--- config.mk ---
export PLATFORM = ihp-sg13g2
export DESIGN_NAME = serial_word_feeder
export DESIGN_NICKNAME = d
export VERILOG_FILES = /design/src/rtl/serial_word_feeder.sv
export SDC_FILE = /design/constraint.sdc
export NUM_CORES = 1
export LEC_CHECK = 0
export BUFFER_PORTS_ARGS = -buffer_cell sg13g2_buf_2
export CAP_MARGIN = 20
export CORE_AREA = 18 18 81 84
export CTS_BUF_LIST = sg13g2_buf_8 sg13g2_buf_16
export DETAILED_ROUTE_END_ITERATION = 8
export DIE_AREA = 0 0 99 102
export GPL_TIMING_DRIVEN = 0
export PLACE_DENSITY = 0.5
export SETUP_SLACK_MARGIN = 0.02
export SLEW_MARGIN = 0
export SYNTH_ARGS = -nofsm -noshare
export SYNTH_HDL_FRONTEND = slang
export SYNTH_SLANG_ARGS = --single-unit
--- constraint.sdc ---
create_clock -name clk -period 0.9 [get_ports clk]
set_clock_uncertainty 0.05 [all_clocks]
set_input_delay 0.135 -clock clk [delete_from_list [all_inputs] [get_ports clk]]
set_output_delay 0.135 -clock clk [all_outputs]
set_load 0.02 [all_outputs]
--- src/rtl/serial_word_feeder.sv ---
// Serialises a parallel word into a bidirectional shift register's Data_in/MODE pins,
// then pads with FLUSH cycles so the word can be observed on that register's serial output.
//
// state  | meaning
// IDLE   | load_ready high; ser_data at PAD_BIT, ser_mode holds last frame's direction
// SHIFT  | one data bit per clock on ser_data, ser_valid high
// FLUSH  | FLUSH pad cycles on ser_data, ser_valid low
module serial_word_feeder #(
    parameter int   WIDTH   = 4,
    parameter int   FLUSH   = 4,
    parameter logic PAD_BIT = 1'b0
) (
    input  logic             clk,
    input  logic             rst,
    input  logic             load_valid,
    output logic             load_ready,
    input  logic [WIDTH-1:0] load_data,
    input  logic             load_dir,
    output logic             ser_data,
    output logic             ser_mode,
    output logic             ser_valid,
    output logic             busy,
    output logic             done
);

    localparam int MAX_CNT = (WIDTH > FLUSH) ? WIDTH : FLUSH;
    localparam int CW      = $clog2(MAX_CNT + 1);
    localparam logic [CW-1:0] SHIFT_LAST = CW'(WIDTH - 1);
    localparam logic [CW-1:0] FLUSH_LAST = CW'((FLUSH > 0) ? FLUSH - 1 : 0);

    typedef enum logic [1:0] {
        ST_IDLE  = 2'd0,
        ST_SHIFT = 2'd1,
        ST_FLUSH = 2'd2
    } state_t;

    state_t           state, state_nxt;
    logic [WIDTH-1:0] word, word_nxt;
    logic [CW-1:0]    count, count_nxt;
    logic             mode_nxt;
    logic             done_nxt;

    always_ff @(posedge clk or negedge rst) begin
        if (!rst) begin
            state    <= ST_IDLE;
            word     <= '0;
            count    <= '0;
            ser_mode <= 1'b0;
            done     <= 1'b0;
        end else begin
            state    <= state_nxt;
            word     <= word_nxt;
            count    <= count_nxt;
            ser_mode <= mode_nxt;
            done     <= done_nxt;
        end
    end

    // count is a down-counter reloaded on every state change; zero marks the last cycle
    always_comb begin
        state_nxt = state;
        word_nxt  = word;
        count_nxt = count;
        mode_nxt  = ser_mode;
        done_nxt  = 1'b0;
        case (state)
            ST_IDLE: begin
                if (load_valid) begin
                    state_nxt = ST_SHIFT;
                    word_nxt  = load_data;
                    mode_nxt  = load_dir;
                    count_nxt = SHIFT_LAST;
                end
            end
            ST_SHIFT: begin
                word_nxt = ser_mode ? (word << 1) : (word >> 1);
                if (count == '0) begin
                    if (FLUSH > 0) begin
                        state_nxt = ST_FLUSH;
                        count_nxt = FLUSH_LAST;
                    end else begin
                        state_nxt = ST_IDLE;
                        count_nxt = '0;
                        done_nxt  = 1'b1;
                    end
                end else begin
                    count_nxt = count - 1'b1;
                end
            end
            ST_FLUSH: begin
                if (count == '0) begin
                    state_nxt = ST_IDLE;
                    done_nxt  = 1'b1;
                end else begin
                    count_nxt = count - 1'b1;
                end
            end
            default: begin
                state_nxt = ST_IDLE;
                count_nxt = '0;
            end
        endcase
    end

    assign load_ready = (state == ST_IDLE);
    assign ser_valid  = (state == ST_SHIFT);
    assign busy       = (state == ST_SHIFT) || (state == ST_FLUSH);
    // MSB leaves first when shifting toward bit WIDTH-1 so the word lands in place downstream
    assign ser_data   = ser_valid ? (ser_mode ? word[WIDTH-1] : word[0]) : PAD_BIT;

endmodule
==> results.md, run 1 <==
* Synth Cell Area at 1110 um^2
* Post-synthesis register bit count at 11
* Initial DRC count at 46
* Worst setup SP type: flip-flop
* Layout Nets at 114
* Final setup viols at 0
* Layout Cells excl Fill at 105
* Number of remaining DRC errors at 0
* Status: finished clean
* Placed cell areas at 1260 um^2
* CP Cell Sequence: buf_8 -> buf_16 -> nand2b_1 -> nand2_1 -> buf_2
* Post-synth top area share at 0.484
* Crit path time final at 0.887 ns
* Layout cell share with drive strength beyond 1 at 0.371
* Placed Instances at 87
* Register area share after synthesis at 0.484
* Top post-synthesis cells by area: dfrbpq_1 (48%), o21ai_1 (8.1%), a21oi_1 (5.7%), nand2_1 (5.2%), nand2b_1 (4.9%)
* Initial Util at 0.278
* Worst hold slack at 0.152 ns
* YS warnings at 1
* Tap cells at 0
* Worst path max stage delay at 0.19 ns
* Required @ worst endpoint at 0.71 ns
* F_max at 1130 MHz
* Std-Cell Rows at 17
* Post-synthesis simple-gate area fraction at 0.225
* Die W at 99 um
* Dpl hpwl at 1.63 mm
* Synthesis-to-layout area growth at 47.9%
* Cell count after synthesis at 70
* Hold WC Path Type: input pin to flip-flop
* Antenna diode count at 0
* # clock sinks at 11
* Gr ovfl total at 0
* I/O Buffers at 13
* Tot GR Track Use at 0.0324
* Slowest cell on crit path: dfrbpq_2
* Leading area contributor after synthesis: dfrbpq_1
* Detailed-route wire length per cell at 22.0 um
* Worst skew pair latency at 0.13 ns
* Root Driver: buf_8
* H-tree levels at 1
* XOR/XNOR Fraction of Synth Area at 0
* Top cells by count, synth: dfrbpq_1 (11), o21ai_1 (10), nand2_1 (8)
* Worst setup EP type: output pin
* Primary FF master, synth: dfrbpq_1
* CTS tree: built
* CTS Buf Count at 3
* Critical path buffers and inverters at 3
* Post-synthesis mux area share at 0.0163
* Tightest Pin Transition at 0.244 ns
* Die area at 10,100 um^2
* Final Power at 2.88 mW
* Largest net degree at the start of global routing at 9
* Hold Vio Cnt, Final at 0
* Core Util, Final at 0.411
* Core area at 4010 um^2
* Post-CTS Hold Buffers at 0
* Placer Congestion at 0.463
* Post-synthesis compound-gate area fraction at 0.208
* Worst setup path class: flip-flop to output pin
* Final ANT Viol Nets at 0
* Initial antenna violation count at 0
* IO Pins at 14
* WP data arrival at 0.70 ns
* Syn Area/Cell at 15.9 um^2
* Post-route design area at 1650 um^2
* Max IR drop VDD at 0.00943 V
* Max_slew headroom at 0.903
* Worst-path fanout max at 5
* Vias in the first global route at 566
* Fin. max-slew vios at 0
* CTS max path bufs at 2
* Tcrit/Tclk final at 0.986
* Via count at 592
* Syn nets at 78
* Clock slew seen by the registers of the worst setup and hold paths at 0.03 ns
* Post-Route WL at 2.31 mm
* Unrepaired setup endpoints after global routing: true
* First-pass GRT wire length at 3.51 mm
* Max-fanout violation count at 0
* TritonRoute pass-1 iters at 3
* Crit path max-delay family: buffers and inverters
* Most instantiated library cell after synthesis: dfrbpq_1
* Post-synth cell types at 20
* Pwr dens at 1750 nW/um^2
* Vias per cell at 5.64
* Largest family of logic cells by synthesized area: simple AND/OR/NAND/NOR gates
* Max Cap Viol at 0
* Die Y at 102 um
* Leak Pwr at 159 nW
==> stage by stage <==
step	TNS [ns]	setup WS [ns]
after floorplan	0	0.0415
after global placement	-0.0797	-0.0410
after detailed placement	-0.317	-0.105
after CTS	-0.0146	-0.00915
after global routing	-0.0676	-0.0405
final	0	0.0129
==> final cells by class <==
class	instances	area, um^2
multi-input cells	53	541
inverters	4	29.0
fillers	263	2360
repair buffers	32	434
clock buffers	3	70.8
clock inverters	1	5.44
flip-flops and latches	11	544
plain buffers	1	23.6
==> layer usage <==
layer | part of all wire | up-vias | routed length [um] | global-route usage
Metal1 | - | 321 | - | -
Metal2 | 0.56 | 267 | 1300 | 0.0790
Metal3 | 0.43 | 4 | 997 | 0.0531
Metal4 | 0.0052 | 0 | 12 | 0
Metal5 | 0 | - | 0 | 0
==> cell families (layout without fill, tap and decap cells) <==
family / Yosys count / count (layout)
flops: 11 / 11
compound gates: 23 / 23
mux: 1 / 1
buf+inv: 6 / 41
simple gates: 29 / 29
==> worst register-to-register path: cells and delay by family, from the launching register on <==
| kind | cells | stage delay (ns) |
|---|---|---|
| DFF | 1 | 0.19 |
| buffers and inverters | 2 | 0.17 |
| and+or+nand+nor | 2 | 0.15 |
| AOI/OAI and AO/OA | 2 | 0.20 |
==> state kept, by name, indices dropped and copies added, names as in the netlist <==
name,count
count,3
done,1
ser_mode,1
state,2
word,4
==> final timing paths <==
kind	start	endpoint	cells past startpoint	slack, ns
min reg2reg	word[0]	word[0]	2	0.25
max	state[0]	busy	5	0.01
max in group asynchronous	rst	ser_mode	2	0.33
min in group asynchronous	rst	word[3]	1	0.16
min	load_dir	ser_mode	2	0.15
max reg2reg	state[1]	count[2]	6	0.02
==> power breakdown <==
| group | switching (mW) | internal (mW) |
|---|---|---|
| clock | 0.121 | 0.249 |
| combinational | 0.601 | 0.832 |
| sequential | 0.126 | 0.949 |
| total | 0.848 | 2.03 |
==> timing repair <==
action                                  CTS  global route
pin swaps                                 3             7
resized for setup                        21             8
endpoints found under the setup margin   12            13
hold endpoints to repair                  0             0
setup buffers                             8             9
==> cells in the final DEF, fill, tap and decap left out, drive strengths merged <==
master and n:
nand3 2, nor2b 2, a21oi 7, nor3 2
nor2 4, buf 36, nand2 8, and2 1
inv 5, a221oi 2, mux2 1, nand2b 7
a21o 3, or2 3, o21ai 10, dfrbpq 11
a22oi 1
Note: power is estimated with default switching activity, not from simulation.
==> inputs of run 2 (changes only) <==
--- a/config.mk
+++ b/config.mk
@@ -5,6 +5,7 @@
 export SDC_FILE = /design/constraint.sdc
 export NUM_CORES = 1
 export LEC_CHECK = 0
+export ABC_AREA = 1
 export BUFFER_PORTS_ARGS = -buffer_cell sg13g2_buf_2
 export CAP_MARGIN = 20
 export CORE_AREA = 18 18 81 84
@@ -12,7 +13,7 @@
 export DETAILED_ROUTE_END_ITERATION = 8
 export DIE_AREA = 0 0 99 102
 export GPL_TIMING_DRIVEN = 0
-export PLACE_DENSITY = 0.5
+export PLACE_DENSITY = 0.48
 export SETUP_SLACK_MARGIN = 0.02
 export SLEW_MARGIN = 0
 export SYNTH_ARGS = -nofsm -noshare
==> run 2 against run 1 <==
Setup slack better by 0.023 ns. Largest power group is now sequential cells. Critical endpoint is now ser_data. Sequential share of layout area increased by 6.8 points. Register-to-register slack improved by 0.03 ns. Sequential power hardly changed. Global-route usage down 0.23 points. Clock power rose by 1%. Combinational power fell by 33%. Largest cell class unchanged. Worst hold slack got worse by 0.016 ns.
==> results.md, run 2 <==
* Largest net degree at the start of global routing at 9 (unchanged)
* Hold Vio Cnt, Final at 0 (unchanged)
* Register area share after synthesis at 0.516 (+0.0319)
* CP Cell Sequence: inv_4 -> nor2_2 -> o21ai_1 -> a21oi_2 -> buf_8
* Top cells by count, synth: nand2_1 (15), dfrbpq_1 (11), inv_1 (11)
* Initial DRC count at 21 (-54%)
* Max_slew headroom at 0.903 (about the same)
* Post-synthesis register bit count at 11 (unchanged)
* Max-fanout violation count at 0 (unchanged)
* Clock share of power at 0.157 (+0.028)
* Switching Fraction at 0.321 (+0.0263)
* Final setup viols at 0 (unchanged)
* Post-CTS Hold Buffers at 0 (unchanged)
* Std-Cell Rows at 17 (unchanged)
* Leading area contributor after synthesis: dfrbpq_1
* Required @ worst endpoint at 0.71 ns (about the same)
* CTS tree: built
* Top Registers: word x4, count x3, state x2
* Crit path max-delay family: flip-flops
* Comb pwr share at 0.400 (-0.098)
* Layout Nets at 108 (-5.3%)
* Hold WC Path Type: input pin to flip-flop
* Status: finished clean
* Cell count after synthesis at 73 (+4.3%)
* Unrepaired setup endpoints after global routing: true
* Die Y at 102 um (unchanged)
* Placed cell areas at 1180 um^2 (-6.8%)
* Tcrit/Tclk final at 0.960 (-0.0253)
* Power Internal at 1.62 mW (-20%)
* Placed Instances at 87 (unchanged)
* Max reg flops at 4 (unchanged)
* Tightest Pin Transition at 0.243 ns (-0.00111 ns)
* I/O Buffers at 13 (unchanged)
* Synth Cell Area at 1050 um^2 (-6.2%)
* Vias per cell at 5.27 (-6.5%)
* Detailed-route wire length per cell at 20.5 um (-6.8%)
* Slowest cell on crit path: dfrbpq_2
* IO Pins at 14 (unchanged)
* Max Cap Viol at 0 (unchanged)
* First-pass GRT wire length at 3.21 mm (-8.6%)
* Worst setup SP type: flip-flop
* Syn nets at 81 (+3.8%)
* # fillers at 270 (+2.7%)
* Commonest non-fill, non-tap cells in the layout: buf_2 (15), nand2_1 (14), inv_1 (11)
* Core Util, Final at 0.341 (-0.0701)
* Antenna diode count at 0 (unchanged)
* Area of the multi-input gates at 432 um^2 (-20%)
* Setup Total Neg Slack at 0 ns (unchanged)
* Layout Cells excl Fill at 99 (-5.7%)
* Worst path max stage delay at 0.22 ns (+0.03 ns)
* Clock slew seen by the registers of the worst setup and hold paths at 0.03 ns (about the same)
* Crit path time final at 0.864 ns (-0.0228 ns)
* Final ANT Viol Nets at 0 (unchanged)
* Layout cell share with drive strength beyond 1 at 0.323 (-0.0482)
* Most instantiated library cell after synthesis: nand2_1
* Worst setup path class: flip-flop to output pin
* Critical path buffers and inverters at 2 (-1)
* Syn Area/Cell at 14.3 um^2 (-10%)
* Via count at 522 (-12%)
* Max IR drop VDD at 0.00302 V (-68%)
* Placer Congestion at 0.470 (+1.5%)
* # clock sinks at 11 (unchanged)
* Post-Route WL at 2.03 mm (-12%)
* Worst skew pair latency at 0.13 ns (about the same)
* Die W at 99 um (unchanged)
* TritonRoute pass-1 iters at 4 (+1)
* Post-synth cell types at 14 (-30%)
* Most flops, register: word
* Gr ovfl total at 0 (unchanged)
* Dpl hpwl at 1.56 mm (-4.2%)
* Synthesis-to-layout area growth at 30.7%
* H-tree levels at 1 (unchanged)
* Register area at 544 um^2 (unchanged)
* Psw at 768 uW (-9.5%)
* Sequential share of power at 0.443 (+0.070)
* Primary FF master, synth: dfrbpq_1
* Die area at 10,100 um^2 (unchanged)
* Worst setup EP type: output pin
* Tap cells at 0 (unchanged)
* Commonest non-fill, non-tap cell in the layout: buf_2
* Initial Util at 0.261 (-0.0172)
* Core area at 4010 um^2 (unchanged)
* Post-route design area at 1370 um^2 (-17%)
* CTS max path bufs at 2 (unchanged)
* Fin. max-slew vios at 0 (unchanged)
* Vias in the first global route at 539 (-4.8%)
* WP data arrival at 0.68 ns (-0.02 ns)
* Leak Pwr at 172 nW (+8.1%)
* Pwr dens at 1750 nW/um^2 (+0.24%)
* Root Driver: buf_8
* Post-synth top area share at 0.516 (+0.0319)
* Number of remaining DRC errors at 0 (unchanged)
* Tot GR Track Use at 0.0301 (-0.00229)
* Worst-path fanout max at 5 (unchanged)
* F_max at 1160 MHz (+2.6%)
* CTS Buf Count at 3 (unchanged)
* Initial antenna violation count at 0 (unchanged)
* Top post-synthesis cells by area: dfrbpq_1 (52%), nand2_1 (10%), a21oi_1 (8.7%), o21ai_1 (6.1%), inv_1 (5.7%)
* YS warnings at 1 (unchanged)
==> run 2: worst paths after layout <==
path | start | endpoint | slack (ns) | cells after the start
min in group asynchronous | rst | state[1] | 0.16 | 1
hold reg to reg | word[0] | word[0] | 0.25 | 2
hold / removal | load_dir | ser_mode | 0.14 | 3
max in group asynchronous | rst | count[2] | 0.33 | 2
setup / recovery | state[0] | ser_data | 0.04 | 5
setup reg to reg | state[0] | word[0] | 0.05 | 8
==> run 2: final cells by class <==
cell class,count,area share
Clock inverter,1,0.00398
Sequential cell,11,0.398
Timing Repair Buffer,22,0.161
Clock buffer,3,0.0518
Multi-Input combinational cell,48,0.316
Inverter,14,0.0691
==> run 2: power groups by stage <==
| stage | registers [mW] | logic [mW] | clock network [mW] |
|---|---|---|---|
| 3_3_place_gp | 1.05 | 0.742 | 0 |
| 3_5_place_dp | 1.05 | 0.759 | 0 |
| 6_report | 1.06 | 0.958 | 0.375 |
| 5_1_grt | 1.08 | 1.07 | 0.400 |
| 4_1_cts | 1.06 | 0.910 | 0.386 |
| 2_1_floorplan | 1.05 | 0.517 | 0 |
==> run 2: metal layers <==
| metal | wire length, um | track usage |
|---|---|---|
| Metal5 | 0 | 0 |
| Metal2 | 1240 | 0.0842 |
| Metal4 | 45 | 0 |
| Metal3 | 746 | 0.0409 |
==> run 2: what timing repair did <==
action                     4_1_cts  5_1_grt
setup endpoints to repair        7       10
setup buffers                    5        3
cloned                           0        0
pin swaps                        3        3
hold endpoints to repair         0        0
resized for setup                4        4
==> run 2: through the flow <==
step | hold WS [ns] | setup WS (ns) | power, mW
2_1_floorplan | 0.182 | 0.0297 | 1.56
3_3_place_gp | 0.236 | -0.0162 | 1.79
3_5_place_dp | 0.241 | -0.0267 | 1.81
4_1_cts | 0.132 | 0.0142 | 2.35
5_1_grt | 0.152 | -0.0222 | 2.55
6_report | 0.136 | 0.0357 | 2.39
==> run 2: cells by family (layout without fill, tap and decap cells) <==
group	after synthesis	after routing	synth area share
AOI/OAI and AO/OA	17	17	0.148
xor gates and xnor gates	2	2	0.0278
buffers and inverters	14	40	0.0851
DFF	11	11	0.516
and+or+nand+nor	29	29	0.224
==> run 2: worst register-to-register path, stage delays in order, from the launching register on <==
cell	delay, ns
dfrbpq_2	0.22
inv_4	0.03
nor2_2	0.06
buf_2	0.11
buf_8	0.08
inv_4	0.03
nand2b_1	0.03
nand3_1	0.08
nand2_1	0.04
==> inputs of run 3 (changes only) <==
==> constraint.sdc (replaced) <==
create_clock -name clk -period 0.9 [get_ports clk]
set_clock_uncertainty 0.05 [all_clocks]
set_input_delay 0.045 -clock clk [delete_from_list [all_inputs] [get_ports clk]]
set_output_delay 0.045 -clock clk [all_outputs]
set_load 0.02 [all_outputs]
==> run 3 against run 2 <==
Non-clock buffer count decreased by 1. Total power decreased by 7.1%. Clock power decreased by 2%. Core utilization decreased by 1.5 points. Setup slack improved by 0.041 ns. Global-route usage decreased by 0.34 points. Combinational power decreased by 17%. Die area unchanged. Register-to-register slack improved by 0.03 ns. Count of clock-buffer cells in the layout unchanged. Sequential power about the same.
==> results.md, run 3 (same netlist as run 2, synthesis figures left out) <==
* Tcrit/Tclk final at 0.915 (-0.0457)
* Final worst slack at 0.0769 ns (+0.0411 ns)
* Layout Nets at 107 (-0.93%)
* CTS Buf Count at 3 (unchanged)
* Required @ worst endpoint at 0.86 ns (+0.15 ns)
* # clock sinks at 11 (unchanged)
* Via count at 523 (+0.19%)
* First-pass GRT wire length at 2.87 mm (-11%)
* R2R Setup Slk at 0.08 ns (+0.03 ns)
* Commonest non-fill, non-tap cells in the layout: nand2_1 (15), buf_2 (15), inv_1 (11)
* Crit path time final at 0.823 ns (-0.0411 ns)
* Placer Congestion at 0.465 (-1.0%)
* Synthesis-to-layout area growth at 25.0%
* Hold WC Path Type: input pin to flip-flop
* Tightest Pin Transition at 0.242 ns (-0.000914 ns)
* Post-route design area at 1310 um^2 (-4.4%)
* Layout cell share with drive strength beyond 1 at 0.265 (-0.0579)
* TritonRoute pass-1 iters at 4 (unchanged)
* F_max at 1210 MHz (+5.0%)
* Initial Util at 0.261 (unchanged)
* Detailed-route wire length per cell at 19.2 um (-6.4%)
* Switching Fraction at 0.318 (-0.00338)
* Fin. max-slew vios at 0 (unchanged)
* Max Cap Viol at 0 (unchanged)
* Layout Cells excl Fill at 98 (-1.0%)
* Worst setup EP type: flip-flop
* Hold Crit Depth at 3 (unchanged)
* Final setup viols at 0 (unchanged)
* Gr ovfl total at 0 (unchanged)
* Vias in the first global route at 490 (-9.1%)
* Worst setup path class: flip-flop to flip-flop
* Hold Vio Cnt, Final at 0 (unchanged)
* Worst flop-to-flop path startpoint: state[0]
* Antenna diode count at 0 (unchanged)
* Initial DRC count at 24 (+14%)
* CTS tree: built
* Worst Hold Endpoint: ser_mode
* I/O Buffers at 13 (unchanged)
* Most flops, register: word
* IO Pins at 14 (unchanged)
* WP data arrival at 0.78 ns (+0.10 ns)
* Core Util, Final at 0.326 (-0.0149)
* CTS max path bufs at 2 (unchanged)
* Psw at 706 uW (-8.0%)
* Placed cell areas at 1170 um^2 (-0.46%)
* Post-CTS Hold Buffers at 0 (unchanged)
* CP Cell Sequence: inv_4 -> nor2_2 -> buf_2 -> inv_4 -> nand2b_1 -> nand3_1 -> nand2_1
* Slowest cell on crit path: dfrbpq_2
* Sequential share of power at 0.475 (+0.032)
* Worst path max stage delay at 0.22 ns (about the same)
* Worst-path fanout max at 5 (unchanged)
* Crit path max-delay family: simple AND/OR/NAND/NOR gates
* Max reg flops at 4 (unchanged)
* Max-fanout violation count at 0 (unchanged)
* Leak Pwr at 172 nW (-0.42%)
* Placed Instances at 87 (unchanged)
* Tap cells at 0 (unchanged)
* Tot GR Track Use at 0.0267 (-0.00344)
* Unrepaired setup endpoints after global routing: false
* Clock slew seen by the registers of the worst setup and hold paths at 0.03 ns (about the same)
* Post-Route WL at 1.88 mm (-7.3%)
* Pwr dens at 1700 nW/um^2 (-2.8%)
* End of the worst register-to-register path: word[0]
* Clock share of power at 0.166 (+0.009)
* Vias per cell at 5.34 (+1.2%)
* Final ANT Viol Nets at 0 (unchanged)
* Hold_sp: load_dir
* Worst hold slack at 0.0461 ns (-0.0895 ns)
* Worst setup SP type: flip-flop
* Power Internal at 1.52 mW (-6.6%)
* Setup Total Neg Slack at 0 ns (unchanged)
* Die Y at 102 um (unchanged)
* Status: finished clean
* Largest net degree at the start of global routing at 9 (unchanged)
* Setup WS pre-CTS at 0.0141 ns (+0.0409 ns)
* Comb pwr share at 0.359 (-0.041)
* CP dominant cell by count: inv_4
* H-tree levels at 1 (unchanged)
* Critical path buffers and inverters at 3 (+1)
* R2R cell count at 7 (-1)
* Die area at 10,100 um^2 (unchanged)
* Max IR drop VDD at 0.00367 V (+22%)
* Dpl hpwl at 1.45 mm (-6.8%)
* Number of remaining DRC errors at 0 (unchanged)
* Top Registers: word x4, count x3, state x2
* Max_slew headroom at 0.904 (about the same)
* Worst skew pair latency at 0.12 ns (about the same)
* Final Power at 2.22 mW (-7.1%)
* Core area at 4010 um^2 (unchanged)
* Die W at 99 um (unchanged)
* Std-Cell Rows at 17 (unchanged)
* Initial antenna violation count at 0 (unchanged)
* Root Driver: buf_8
run 3: cell count changes in the layout (fill, tap and decap cells not counted):
cell,previous run,this run
nand2_1,14,15
dfrbpq_2,3,2
a21oi_2,2,0
nand2_2,1,0
inv_2,1,2
a21oi_1,8,10
buf_8,5,3
dfrbpq_1,8,9
inv_4,3,2
buf_1,5,6
run 3: area by class of cell:
cell class	instances	area, um^2
sequential	11	543
inverter	14	90.7
timing repair buffer	21	180
clock inverter	1	5.44
multi-input combinational	48	417
clock buffer	3	70.8
fill	287	2700
run 3: power by group through the flow:
stage | combinational (mW) | sequential, mW | clock [mW]
after CTS | 0.778 | 1.05 | 0.380
after global routing | 0.887 | 1.08 | 0.404
after floorplan | 0.505 | 1.05 | 0
final | 0.797 | 1.06 | 0.369
after global placement | 0.729 | 1.05 | 0
after detailed placement | 0.728 | 1.06 | 0
run 3: worst max path at each step:
| stage | start | endpoint | depth (start not counted) |
|---|---|---|---|
| after global placement | state[0] | word[1] | 4 |
| after global routing | state[1] | count[2] | 6 |
| final | state[0] | word[0] | 7 |
| after floorplan | state[0] | count[0] | 3 |
| after CTS | state[0] | word[0] | 7 |
| after detailed placement | state[0] | word[1] | 4 |
run 3: what timing repair did:
| item | CTS | global route |
|---|---|---|
| setup endpoints to repair | 2 | 9 |
| resized for setup | 0 | 3 |
| setup buffers | 4 | 3 |
| pin swaps | 2 | 2 |
run 3: tightest hold or removal path, cell delays in order:
cell and delay [ns]:
buf_2 0.05, nor2_1 0.03, a21oi_1 0.03
run 3: layer usage:
layer,global-route usage,vias up,wire length [um]
Metal1,-,288,-
Metal2,0.0729,229,1140
Metal3,0.0375,6,729
Metal4,0,0,14
Metal5,0,-,0
